**config.mk**
```make
export PLATFORM = asap7
export DESIGN_NAME = brush_stamper
export DESIGN_NICKNAME = d
export VERILOG_FILES = /design/src/rtl/brush_stamper.sv
export SDC_FILE = /design/constraint.sdc
export NUM_CORES = 1
export LEC_CHECK = 0
export ABC_CLOCK_PERIOD_IN_PS = 230
export BUFFER_PORTS_ARGS = -buffer_cell BUFx2_ASAP7_75t_R
export CAP_MARGIN = 30
export CORE_MARGIN = 3
export CORE_UTILIZATION = 54
export CORNER = BC
export DETAILED_ROUTE_END_ITERATION = 10
export HOLD_SLACK_MARGIN = 3.0
export PLACE_DENSITY = 0.78
export SETUP_SLACK_MARGIN = 50.0
export SLEW_MARGIN = 30
export SYNTH_ARGS = -nofsm -noshare
export SYNTH_HDL_FRONTEND = slang
export SYNTH_SLANG_ARGS = --single-unit
```
**constraint.sdc**
```tcl
# times in ps, capacitances in fF
create_clock -name clk -period 230 [get_ports clk]
set_input_delay 23 -clock clk [delete_from_list [all_inputs] [get_ports clk]]
set_output_delay 23 -clock clk [all_outputs]
set_load 2 [all_outputs]
```
**src/rtl/brush_stamper.sv**
```systemverilog
// rtl/brush_stamper.sv - square-brush write burst generator feeding pixelStore
//
// Purpose: turns one "paint at cursor" command into a row-major burst of
// single-pixel writes covering a (2r+1)x(2r+1) square clipped to the canvas.
//
// Ports:
//   clk, reset          system clock, synchronous active-high reset
//   start               command strobe, honoured only when fully idle
//   cx, cy              brush centre
//   radius              brush half-width (saturated to MAX_RADIUS)
//   color               colour code to paint
//   busy                high while a command is in flight (through the done cycle)
//   done                one-cycle pulse closing every accepted command
//   brush, wx, wy       pixelStore write enable and coordinates
//   newColor            pixelStore write colour
module brush_stamper #(
  parameter int WIDTH      = 160,
  parameter int HEIGHT     = 120,
  parameter int MAX_RADIUS = 7
) (
  input  logic       clk,
  input  logic       reset,
  input  logic       start,
  input  logic [7:0] cx,
  input  logic [7:0] cy,
  input  logic [2:0] radius,
  input  logic [2:0] color,
  output logic       busy,
  output logic       done,
  output logic       brush,
  output logic [7:0] wx,
  output logic [7:0] wy,
  output logic [2:0] newColor
);

  typedef enum logic [1:0] {IDLE, SETUP, WRITE, DONE} state_t;

  localparam logic [8:0] W_LAST = 9'(WIDTH - 1);
  localparam logic [8:0] H_LAST = 9'(HEIGHT - 1);
  localparam logic [8:0] W_LIM  = 9'(WIDTH);
  localparam logic [8:0] H_LIM  = 9'(HEIGHT);
  localparam logic [2:0] R_MAX  = 3'(MAX_RADIUS);

  state_t     state_q, state_d;
  logic [7:0] cx_q, cx_d, cy_q, cy_d;
  logic [2:0] r_q, r_d, col_q, col_d;
  logic [7:0] xmin_q, xmin_d, xmax_q, xmax_d, ymax_q, ymax_d;
  logic [7:0] x_q, x_d, y_q, y_d;
  logic       busy_q, busy_d, done_q, done_d, brush_q, brush_d;
  logic [7:0] wx_q, wx_d, wy_q, wy_d;
  logic [2:0] ncol_q, ncol_d;

  // Bounds are evaluated in 9 bits: cx-r can go negative (bit 8 set) and
  // cx+r can exceed 255, both of which must clip rather than wrap.
  logic [8:0] xlo, xhi, ylo, yhi;
  logic [7:0] xmin_c, xmax_c, ymin_c, ymax_c;
  logic       off_canvas;

  always_comb begin
    xlo = {1'b0, cx_q} - {6'b0, r_q};
    xhi = {1'b0, cx_q} + {6'b0, r_q};
    ylo = {1'b0, cy_q} - {6'b0, r_q};
    yhi = {1'b0, cy_q} + {6'b0, r_q};
    xmin_c = xlo[8] ? 8'd0 : xlo[7:0];
    ymin_c = ylo[8] ? 8'd0 : ylo[7:0];
    xmax_c = (xhi > W_LAST) ? W_LAST[7:0] : xhi[7:0];
    ymax_c = (yhi > H_LAST) ? H_LAST[7:0] : yhi[7:0];
    off_canvas = ({1'b0, cx_q} >= W_LIM) || ({1'b0, cy_q} >= H_LIM);
  end

  always_comb begin
    state_d = state_q;
    cx_d    = cx_q;
    cy_d    = cy_q;
    r_d     = r_q;
    col_d   = col_q;
    xmin_d  = xmin_q;
    xmax_d  = xmax_q;
    ymax_d  = ymax_q;
    x_d     = x_q;
    y_d     = y_q;

    case (state_q)
      IDLE: begin
        // busy_q is still high during the cycle after DONE, which is when the
        // done pulse is visible; gating on it drops starts seen then.
        if (start && !busy_q) begin
          cx_d    = cx;
          cy_d    = cy;
          col_d   = color;
          r_d     = (radius > R_MAX) ? R_MAX : radius;
          state_d = SETUP;
        end
      end
      SETUP: begin
        xmin_d = xmin_c;
        xmax_d = xmax_c;
        ymax_d = ymax_c;
        x_d    = xmin_c;
        y_d    = ymin_c;
        state_d = off_canvas ? DONE : WRITE;
      end
      WRITE: begin
        if (x_q == xmax_q) begin
          x_d = xmin_q;
          if (y_q == ymax_q) begin
            state_d = DONE;
          end else begin
            y_d = y_q + 8'd1;
          end
        end else begin
          x_d = x_q + 8'd1;
        end
      end
      DONE:    state_d = IDLE;
      default: state_d = IDLE;
    endcase

    // Outputs are a registered image of the current state, so each pixel
    // appears one cycle after the FSM visits it.
    busy_d  = (state_q != IDLE);
    done_d  = (state_q == DONE);
    brush_d = (state_q == WRITE);
    wx_d    = (state_q == WRITE) ? x_q   : wx_q;
    wy_d    = (state_q == WRITE) ? y_q   : wy_q;
    ncol_d  = (state_q == WRITE) ? col_q : ncol_q;
  end

  always_ff @(posedge clk) begin
    if (reset) begin
      state_q <= IDLE;
      cx_q    <= '0;
      cy_q    <= '0;
      r_q     <= '0;
      col_q   <= '0;
      xmin_q  <= '0;
      xmax_q  <= '0;
      ymax_q  <= '0;
      x_q     <= '0;
      y_q     <= '0;
      busy_q  <= 1'b0;
      done_q  <= 1'b0;
      brush_q <= 1'b0;
      wx_q    <= '0;
      wy_q    <= '0;
      ncol_q  <= '0;
    end else begin
      state_q <= state_d;
      cx_q    <= cx_d;
      cy_q    <= cy_d;
      r_q     <= r_d;
      col_q   <= col_d;
      xmin_q  <= xmin_d;
      xmax_q  <= xmax_d;
      ymax_q  <= ymax_d;
      x_q     <= x_d;
      y_q     <= y_d;
      busy_q  <= busy_d;
      done_q  <= done_d;
      brush_q <= brush_d;
      wx_q    <= wx_d;
      wy_q    <= wy_d;
      ncol_q  <= ncol_d;
    end
  end

  assign busy     = busy_q;
  assign done     = done_q;
  assign brush    = brush_q;
  assign wx       = wx_q;
  assign wy       = wy_q;
  assign newColor = ncol_q;

endmodule
```
==> results of run 1 <==
-- path summary, 6_finish.rpt --
| kind | from | to | slack, ps | depth (start not counted) |
|---|---|---|---|---|
| worst min-delay path | radius[1] | r_q[1] | 6 | 3 |
| worst max register to register | r_q[0] | ymax_q[3] | 5 | 8 |
| worst max-delay path | r_q[0] | ymax_q[3] | 5 | 8 |
| worst min register to register | xmax_q[7] | xmax_q[7] | 42 | 1 |
-- metrics by stage --
step	cell area [um2]	util
6_report	85.6	0.676
5_1_grt	85.6	0.676
4_1_cts	84.0	0.662
3_5_place_dp	76.7	0.605
3_3_place_gp	76.7	0.605
2_1_floorplan	71.6	-
-- what timing repair did --
| action | 4_1_cts | 5_1_grt |
|---|---|---|
| endpoints found under the hold margin | 23 | 8 |
| pin swaps | 31 | 31 |
| cloned | 2 | 2 |
| resized for setup | 23 | 13 |
| setup buffers | 24 | 7 |
| endpoints found under the setup margin | 62 | 56 |
| hold buffers | 35 | 8 |
-- power breakdown --
part / total [mW] / internal [mW] / leakage [nW] / switching (mW)
Combinational: 2.21 / 1.15 / 43.1 / 1.06
Sequential: 1.05 / 0.885 / 14.1 / 0.168
Clock: 0.377 / 0.183 / 1.46 / 0.194
-- cell usage after synthesis, types with 4 or more instances --
library cell | count | share of area
XNOR2x2 | 27 | 0.061
AND4x1 | 8 | 0.011
AND3x1 | 5 | 0.0061
FAx1 | 4 | 0.011
INVx1 | 54 | 0.033
XOR2x2 | 4 | 0.0090
OR2x2 | 12 | 0.015
AO221x1 | 7 | 0.014
OA211x2 | 51 | 0.083
NAND2x1 | 44 | 0.054
BUFx6f | 6 | 0.012
OA22x2 | 4 | 0.0082
OR3x1 | 21 | 0.026
AOI221x1 | 10 | 0.029
BUFx2 | 35 | 0.036
OAI21x1 | 4 | 0.0065
AND2x2 | 17 | 0.021
AO32x1 | 6 | 0.0098
OR4x1 | 4 | 0.0057
AOI21x1 | 18 | 0.029
AO21x1 | 34 | 0.042
OAI22x1 | 5 | 0.010
OA21x2 | 28 | 0.040
MAJx2 | 5 | 0.0092
DFFHQNx1 | 85 | 0.35
NOR2x1 | 10 | 0.012
-- routing by layer --
| metal | global-route usage | vias to the layer above | wire [um] |
|---|---|---|---|
| M7 | 0 | - | 0 |
| M6 | 0 | 0 | 0 |
| M5 | 0.0156 | 0 | 26 |
| M4 | 0.0278 | 23 | 219 |
| M3 | 0.114 | 335 | 727 |
| M2 | 0.145 | 3000 | 623 |
| M1 | - | 2120 | - |
-- area by class of cell --
cell class                      count  share of cell area
Multi-Input combinational cell    350               0.476
Sequential cell                    85               0.290
Inverter                           56              0.0301
Clock buffer                       14              0.0198
Tap cell                           82              0.0279
Clock inverter                      2             0.00170
Timing Repair Buffer              160               0.154
-- sequential cells by signal, summed over array words and instances (netlist names) --
register  count
brush         1
busy          1
col_q         3
cx_q          8
cy_q          8
done          1
newColor      3
r_q           3
state_q       2
wx            8
wy            8
x_q           8
xmax_q        8
xmin_q        8
y_q           8
ymax_q        7
-- worst register-to-register path, stage by stage, from the launching register on --
cell	delay, ps
DFFHQNx2	46
OR2x2	22
FAx1	21
INVx1	12
MAJx2	21
OR4x1	25
XNOR2x2	24
OA31x2	27
AO32x1	20
-- logic make-up after synthesis --
| family | count (synthesis) | synth area share |
|---|---|---|
| AO/OA/AOI/OAI | 181 | 0.306 |
| AND/OR/NAND/NOR | 126 | 0.160 |
| buffers and inverters | 101 | 0.0885 |
| flip-flops | 85 | 0.348 |
| XOR/XNOR | 34 | 0.0771 |
| adder cells (fa/ha/maj) | 9 | 0.0206 |
==> impl_metrics.yaml, run 1 <==
place:
  place_congestion: 0.549
  place_ws_ps: 5.96
  dpl.cell_count: 655
  port_buffers: 46
  hpwl_um: 1100
sta:
  fin_crit_sh: 0.976
  fin_setup_tns_ps: 0
  worst_pin_slew_ps: 98.1
  fin_crit_ps: 225
  setup_viol: 0
  slew_headroom: 0.693
  whs_ps: 6.29
  maxSlewViolCount: 0
  skew_ps: 3.30
  finalWorstSetupSlack_ps: 5.49
  rsz0062_at_grt: "yes"
  fmax_mhz: 4450
  hold_viol: 0
routing:
  wl_um: 1600
  drt_iter0_markers: 253
  first_pass_iters: 4
  vias: 5478
  avgRoutedWirePerCell_um: 2.13
  via_per_inst: 7.31
  ant_nets: 0
  post-route-drc-count: 0
cells_and_area:
  multiInputGateArea_um2: 40.7
  nFillCells: 602
  area_growth_pct: 20.1
  layout_common_cells: "BUFx2, DFFHQNx1, BUFx3"
  drive_above_1_share: 0.532
  diodes: 0
  nets: 691
  final_cells: 749
  seqCellArea_um2: 24.9
  final_common_cell: "BUFx2"
pwr:
  power_density_nw_per_um2: 42500
  p_leak_nw: 58.6
  vdd_drop_max_v: 0.0107
  finalPower_mw: 3.64
floorplanning:
  die_w_um: 17.5
  row_count: 41
  die-height_um: 17.5
  die-area_um2: 306
  pin_count: 47
  core_um2: 127
  initial_core_util: 0.563
setup_path:
  crit_path_max_incr_delay_ps: 46
  critPathTopFamily: "compound AO/OA/AOI/OAI gates"
  crit_fanout: 6
  cp.buffers_inverters: 1
  crit_path_end_kind: "flop"
  cp_cell_sequence: "OR2x2 -> FAx1 -> INVx1 -> MAJx2 -> OR4x1 -> XNOR2x2 -> OA31x2 -> AO32x1"
  cp.arrival_ps: 265
  slowest_stage: "DFFHQNx2"
  worstSetupStartpointType: "flop"
  worst_ep_required_time_ps: 271
  path_class: "flop to flop"
logic_synthesis:
  synth_ff_type: "DFFHQNx1"
  ys_seq_area_frac: 0.348
  synth-seq-cells: 85
  netlist_area_um2: 71.3
  syn-num-nets: 565
  yosysWarnings: 1
  synthArstFlopShare: 0
  syn_inst: 536
  syn_avg_cell_area_um2: 0.133
  synth.distinct_cells: 44
clocking:
  clkSlewWorstSetupHoldPaths_ps: 20
  clock-sinks: 85
  clock-root-buffer: "BUFx4"
  clock_latency_ps: 49
  cts_buffer_depth: 2
  htreeDepth: 3
  cts_made_buffers: 9
  cts_tree: "done"
status:
  status: "finished clean"
grt:
  grt_max_degree: 59
  grt-ovfl-total: 0
  grt_pass1_wl_um: 2470
  grtUsageTotal: 0.0619
  grt_pass1_vias: 4875
worst_hold_path:
  hold_class: "input pin to flop"
flow_run:
  drv_cap: 0
No activity file was read; power rests on OpenSTA's default activity.
==> inputs of run 2 (changes only) <==
- CORE_ASPECT_RATIO: default -> 1.4
- RECOVER_POWER: default -> 25
==> impl_metrics.yaml, run 2 (same netlist as run 1, synthesis figures left out) <==
status:
  status: "finished clean"
routing:
  via_per_inst: 7.21
  ant_nets: 0
  wl_um: 1690
  post-route-drc-count: 0
  drt_iter0_markers: 115
  vias: 5603
  first_pass_iters: 4
  avgRoutedWirePerCell_um: 2.18
cells_and_area:
  nFillCells: 593
  seqCellArea_um2: 24.8
  post-route-util: 0.693
  diodes: 0
  final_common_cell: "BUFx2"
  nets: 703
  drive_above_1_share: 0.539
  layout_common_cells: "BUFx2, DFFHQNx1, BUFx3"
  multiInputGateArea_um2: 40.9
  area_growth_pct: 24.3
sta:
  maxSlewViolCount: 0
  fin_crit_sh: 0.986
  skew_ps: 3.82
  worst_pin_slew_ps: 106
  fmax_mhz: 4410
  hold_viol: 0
  fin_crit_ps: 227
  setup_viol: 0
  slew_headroom: 0.668
  rsz0062_at_grt: "yes"
  whs_ps: 5.49
clocking:
  cts_tree: "done"
  clock_latency_ps: 50
  cts_buffer_depth: 2
  clock-sinks: 85
  cts_made_buffers: 9
  htreeDepth: 3
  clkSlewWorstSetupHoldPaths_ps: 20
  clock-root-buffer: "BUFx4"
grt:
  grt_pass1_wl_um: 2390
  grtUsageTotal: 0.0589
  grt_max_degree: 59
  grt_pass1_vias: 4776
  grt-ovfl-total: 0
pwr:
  p_leak_nw: 61.9
  power_density_nw_per_um2: 44100
  vdd_drop_max_v: 0.0142
floorplanning:
  die-height_um: 19.6
  die-area_um2: 308
  row_count: 49
  core_um2: 128
  initial_core_util: 0.558
  die_w_um: 15.7
  pin_count: 47
setup_path:
  slowest_stage: "DFFHQNx2"
  critPathTopFamily: "simple AND/OR/NAND/NOR gates"
  path_class: "flop to flop"
  cp_cell_sequence: "OR2x2 -> FAx1 -> INVx1 -> MAJx2 -> OR4x1 -> XNOR2x2 -> OA31x2 -> AO32x1"
  worst_ep_required_time_ps: 271
  crit_path_end_kind: "flop"
  cp.arrival_ps: 268
  worstSetupStartpointType: "flop"
  crit_fanout: 6
  cp.buffers_inverters: 1
  crit_path_max_incr_delay_ps: 46
flow_run:
  drv_cap: 0
place:
  place_congestion: 0.606
  port_buffers: 46
  hpwl_um: 1080
worst_hold_path:
  hold_class: "input pin to flop"
==> run 2: tightest hold or removal path: cells and delay by family <==
kind | cells | cell delay (ps)
buf+inv | 2 | 23
compound gates | 1 | 22
==> run 2: cell type report <==
cell class,instances,area share
clock buffer,15,0.0227
sequential,85,0.280
multi-input combinational,351,0.462
tap,98,0.0322
clock inverter,1,0.000822
timing repair buffer,171,0.174
inverter,56,0.0288
==> run 2: layer usage <==
metal / track usage / up-vias / wire (um)
M3: 0.121 / 358 / 883
M1: - / 2146 / -
M6: 0 / 2 / 0
M2: 0.127 / 3040 / 591
M4: 0.0236 / 55 / 177
M5: 0.0130 / 2 / 38
M7: 0 / - / 0
==> run 2: stage by stage <==
step	TNS [ps]	cells	setup WS, ps	area [um2]	power (mW)
after floorplan	-0.481	536	-0.481	71.6	2.87
after global placement	0	671	7.95	77.2	3.04
after detailed placement	0	671	6.22	77.2	3.07
after CTS	0	752	5.37	85.2	3.71
after global routing	-3.12	777	-3.12	88.7	4.00
final	0	777	3.13	88.7	3.91
==> run 2: where the power goes <==
group / switching [mW] / total (mW) / internal [mW]
registers: 0.161 / 1.05 / 0.884
clock network: 0.198 / 0.417 / 0.219
logic: 1.16 / 2.45 / 1.29
total: 1.52 / 3.91 / 2.40
==> run 2: path summary, 6_finish.rpt <==
check,startpoint,end,slack (ps),cells past startpoint
max reg2reg,r_q[0],ymax_q[3],3,8
max,r_q[0],ymax_q[3],3,8
min,radius[2],r_q[2],5,3
min reg2reg,xmax_q[7],xmax_q[7],42,1
==> run 2: repair_timing <==
item | 4_1_cts | 5_1_grt
pin swaps | 39 | 27
hold endpoints to repair | 23 | 11
gates cloned | 2 | 5
hold buffers | 31 | 11
setup buffers | 32 | 9
gates resized for setup | 19 | 26
setup endpoints to repair | 62 | 62
==> inputs of run 3 (changes only) <==
- CORE_UTILIZATION: 54 -> 50
- PLACE_DENSITY: 0.78 -> 0.73
==> impl_metrics.yaml, run 3 (same netlist as run 1, synthesis figures left out) <==
status:
  status: "finished clean"
setup_path:
  cp_cell_sequence: "BUFx6f -> OR2x6 -> FAx1 -> INVx1 -> MAJx2 -> OA21x2 -> AND2x2 -> AO32x2 -> AOI221x1"
  crit_fanout: 4
  worst_ep_required_time_ps: 266
  path_class: "flop to flop"
  crit_path_max_incr_delay_ps: 46
  cp.arrival_ps: 261
  slowest_stage: "DFFHQNx2"
  crit_path_end_kind: "flop"
  worstSetupStartpointType: "flop"
sta:
  setup_viol: 0
  fin_crit_sh: 0.976
  slew_headroom: 0.705
  worst_pin_slew_ps: 94.3
  fmax_mhz: 4450
  hold_viol: 0
  maxSlewViolCount: 0
  rsz0062_at_grt: "yes"
  skew_ps: 3.54
  fin_crit_ps: 224
cells_and_area:
  post-route-util: 0.622
  area_growth_pct: 20.5
  nets: 682
  diodes: 0
  layout_common_cells: "BUFx2, DFFHQNx1, BUFx3"
  final_common_cell: "BUFx2"
  drive_above_1_share: 0.524
  design_area_um2: 86.0
  nFillCells: 687
grt:
  grt_pass1_wl_um: 2400
  grt_max_degree: 31
  grt-ovfl-total: 0
  grtUsageTotal: 0.0552
  grt_pass1_vias: 4771
floorplanning:
  row_count: 51
  die_w_um: 16.1
  pin_count: 47
  die-area_um2: 324
  initial_core_util: 0.516
  core_um2: 138
  die-height_um: 20.1
routing:
  post-route-drc-count: 0
  vias: 5296
  first_pass_iters: 4
  wl_um: 1530
  drt_iter0_markers: 126
  via_per_inst: 6.97
  avgRoutedWirePerCell_um: 2.02
  ant_nets: 0
clocking:
  clock-root-buffer: "BUFx4"
  cts_tree: "done"
  htreeDepth: 3
  clock_latency_ps: 49
  cts_buffer_depth: 2
  clkSlewWorstSetupHoldPaths_ps: 20
  clock-sinks: 85
  cts_made_buffers: 9
flow_run:
  drv_cap: 0
pwr:
  p_leak_nw: 58.6
  vdd_drop_max_v: 0.0130
  power_density_nw_per_um2: 43400
place:
  port_buffers: 46
  hpwl_um: 1140
  placed_cell_area_um2: 77.4
  place_congestion: 0.605
worst_hold_path:
  hold_class: "input pin to flop"
[run 3: changes by cell type in the layout (fill, tap and decap cells not counted), sizes merged]
cell,before,now
NAND2,46,45
BUF,186,167
INV,57,56
[run 3: worst paths after layout]
kind	slack [ps]	to	depth (start not counted)	start
worst min-delay path	4	cy_q[6]	3	cy[6]
worst min register to register	43	xmax_q[7]	1	xmax_q[7]
worst max register to register	6	xmax_q[1]	9	r_q[0]
worst max-delay path	6	xmax_q[1]	9	r_q[0]
[run 3: final cells by class]
| cell class | instances | area, um2 | share of cell area |
|---|---|---|---|
| multi-input combinational | 350 | 40.7 | 0.474 |
| sequential | 85 | 24.9 | 0.290 |
| timing repair buffer | 151 | 12.5 | 0.146 |
| tap | 102 | 2.97 | 0.0346 |
| inverter | 56 | 2.57 | 0.0299 |
| clock buffer | 16 | 2.29 | 0.0266 |
[run 3: critical path, delay by kind of cell, from the launching register on]
kind,cells,cell delay (ps)
compound gates,3,62
fa+ha+maj,2,42
buf+inv,2,27
flops,1,46
simple gates,2,32
[run 3: per-stage QoR]
step           worst slack [ps]  hold WS [ps]  total power, mW  instances  TNS [ps]
5_1_grt                   0.546          3.05             3.84        760         0
4_1_cts                    4.79          3.42             3.66        740         0
2_1_floorplan            -0.481          27.5             2.87        536    -0.481
3_3_place_gp               7.63          42.0             3.06        676         0
6_report                   5.52          4.15             3.73        760         0
3_5_place_dp               4.28          42.1             3.09        676         0
[run 3: metal layers]
metal | global-route usage | share of wire | up-vias | wire [um]
M6 | 0 | 0 | 0 | 0
M7 | 0 | 0 | - | 0
M2 | 0.114 | 0.37 | 2896 | 569
M4 | 0.0245 | 0.10 | 36 | 158
M5 | 0.0124 | 0.025 | 0 | 38
M3 | 0.116 | 0.50 | 262 | 765
M1 | - | - | 2102 | -
[run 3: power breakdown]
group,internal (mW),switching (mW),total [mW]
clock,0.251,0.196,0.447
combinational,1.16,1.07,2.23
sequential,0.887,0.165,1.05
total,2.30,1.43,3.73
[run 3: what timing repair did]
action                                  4_1_cts  5_1_grt
resized for setup                            18       10
endpoints found under the setup margin       56       53
hold buffers                                 23       11
endpoints found under the hold margin        23       11
setup buffers                                25        9
pin swaps                                    28       29
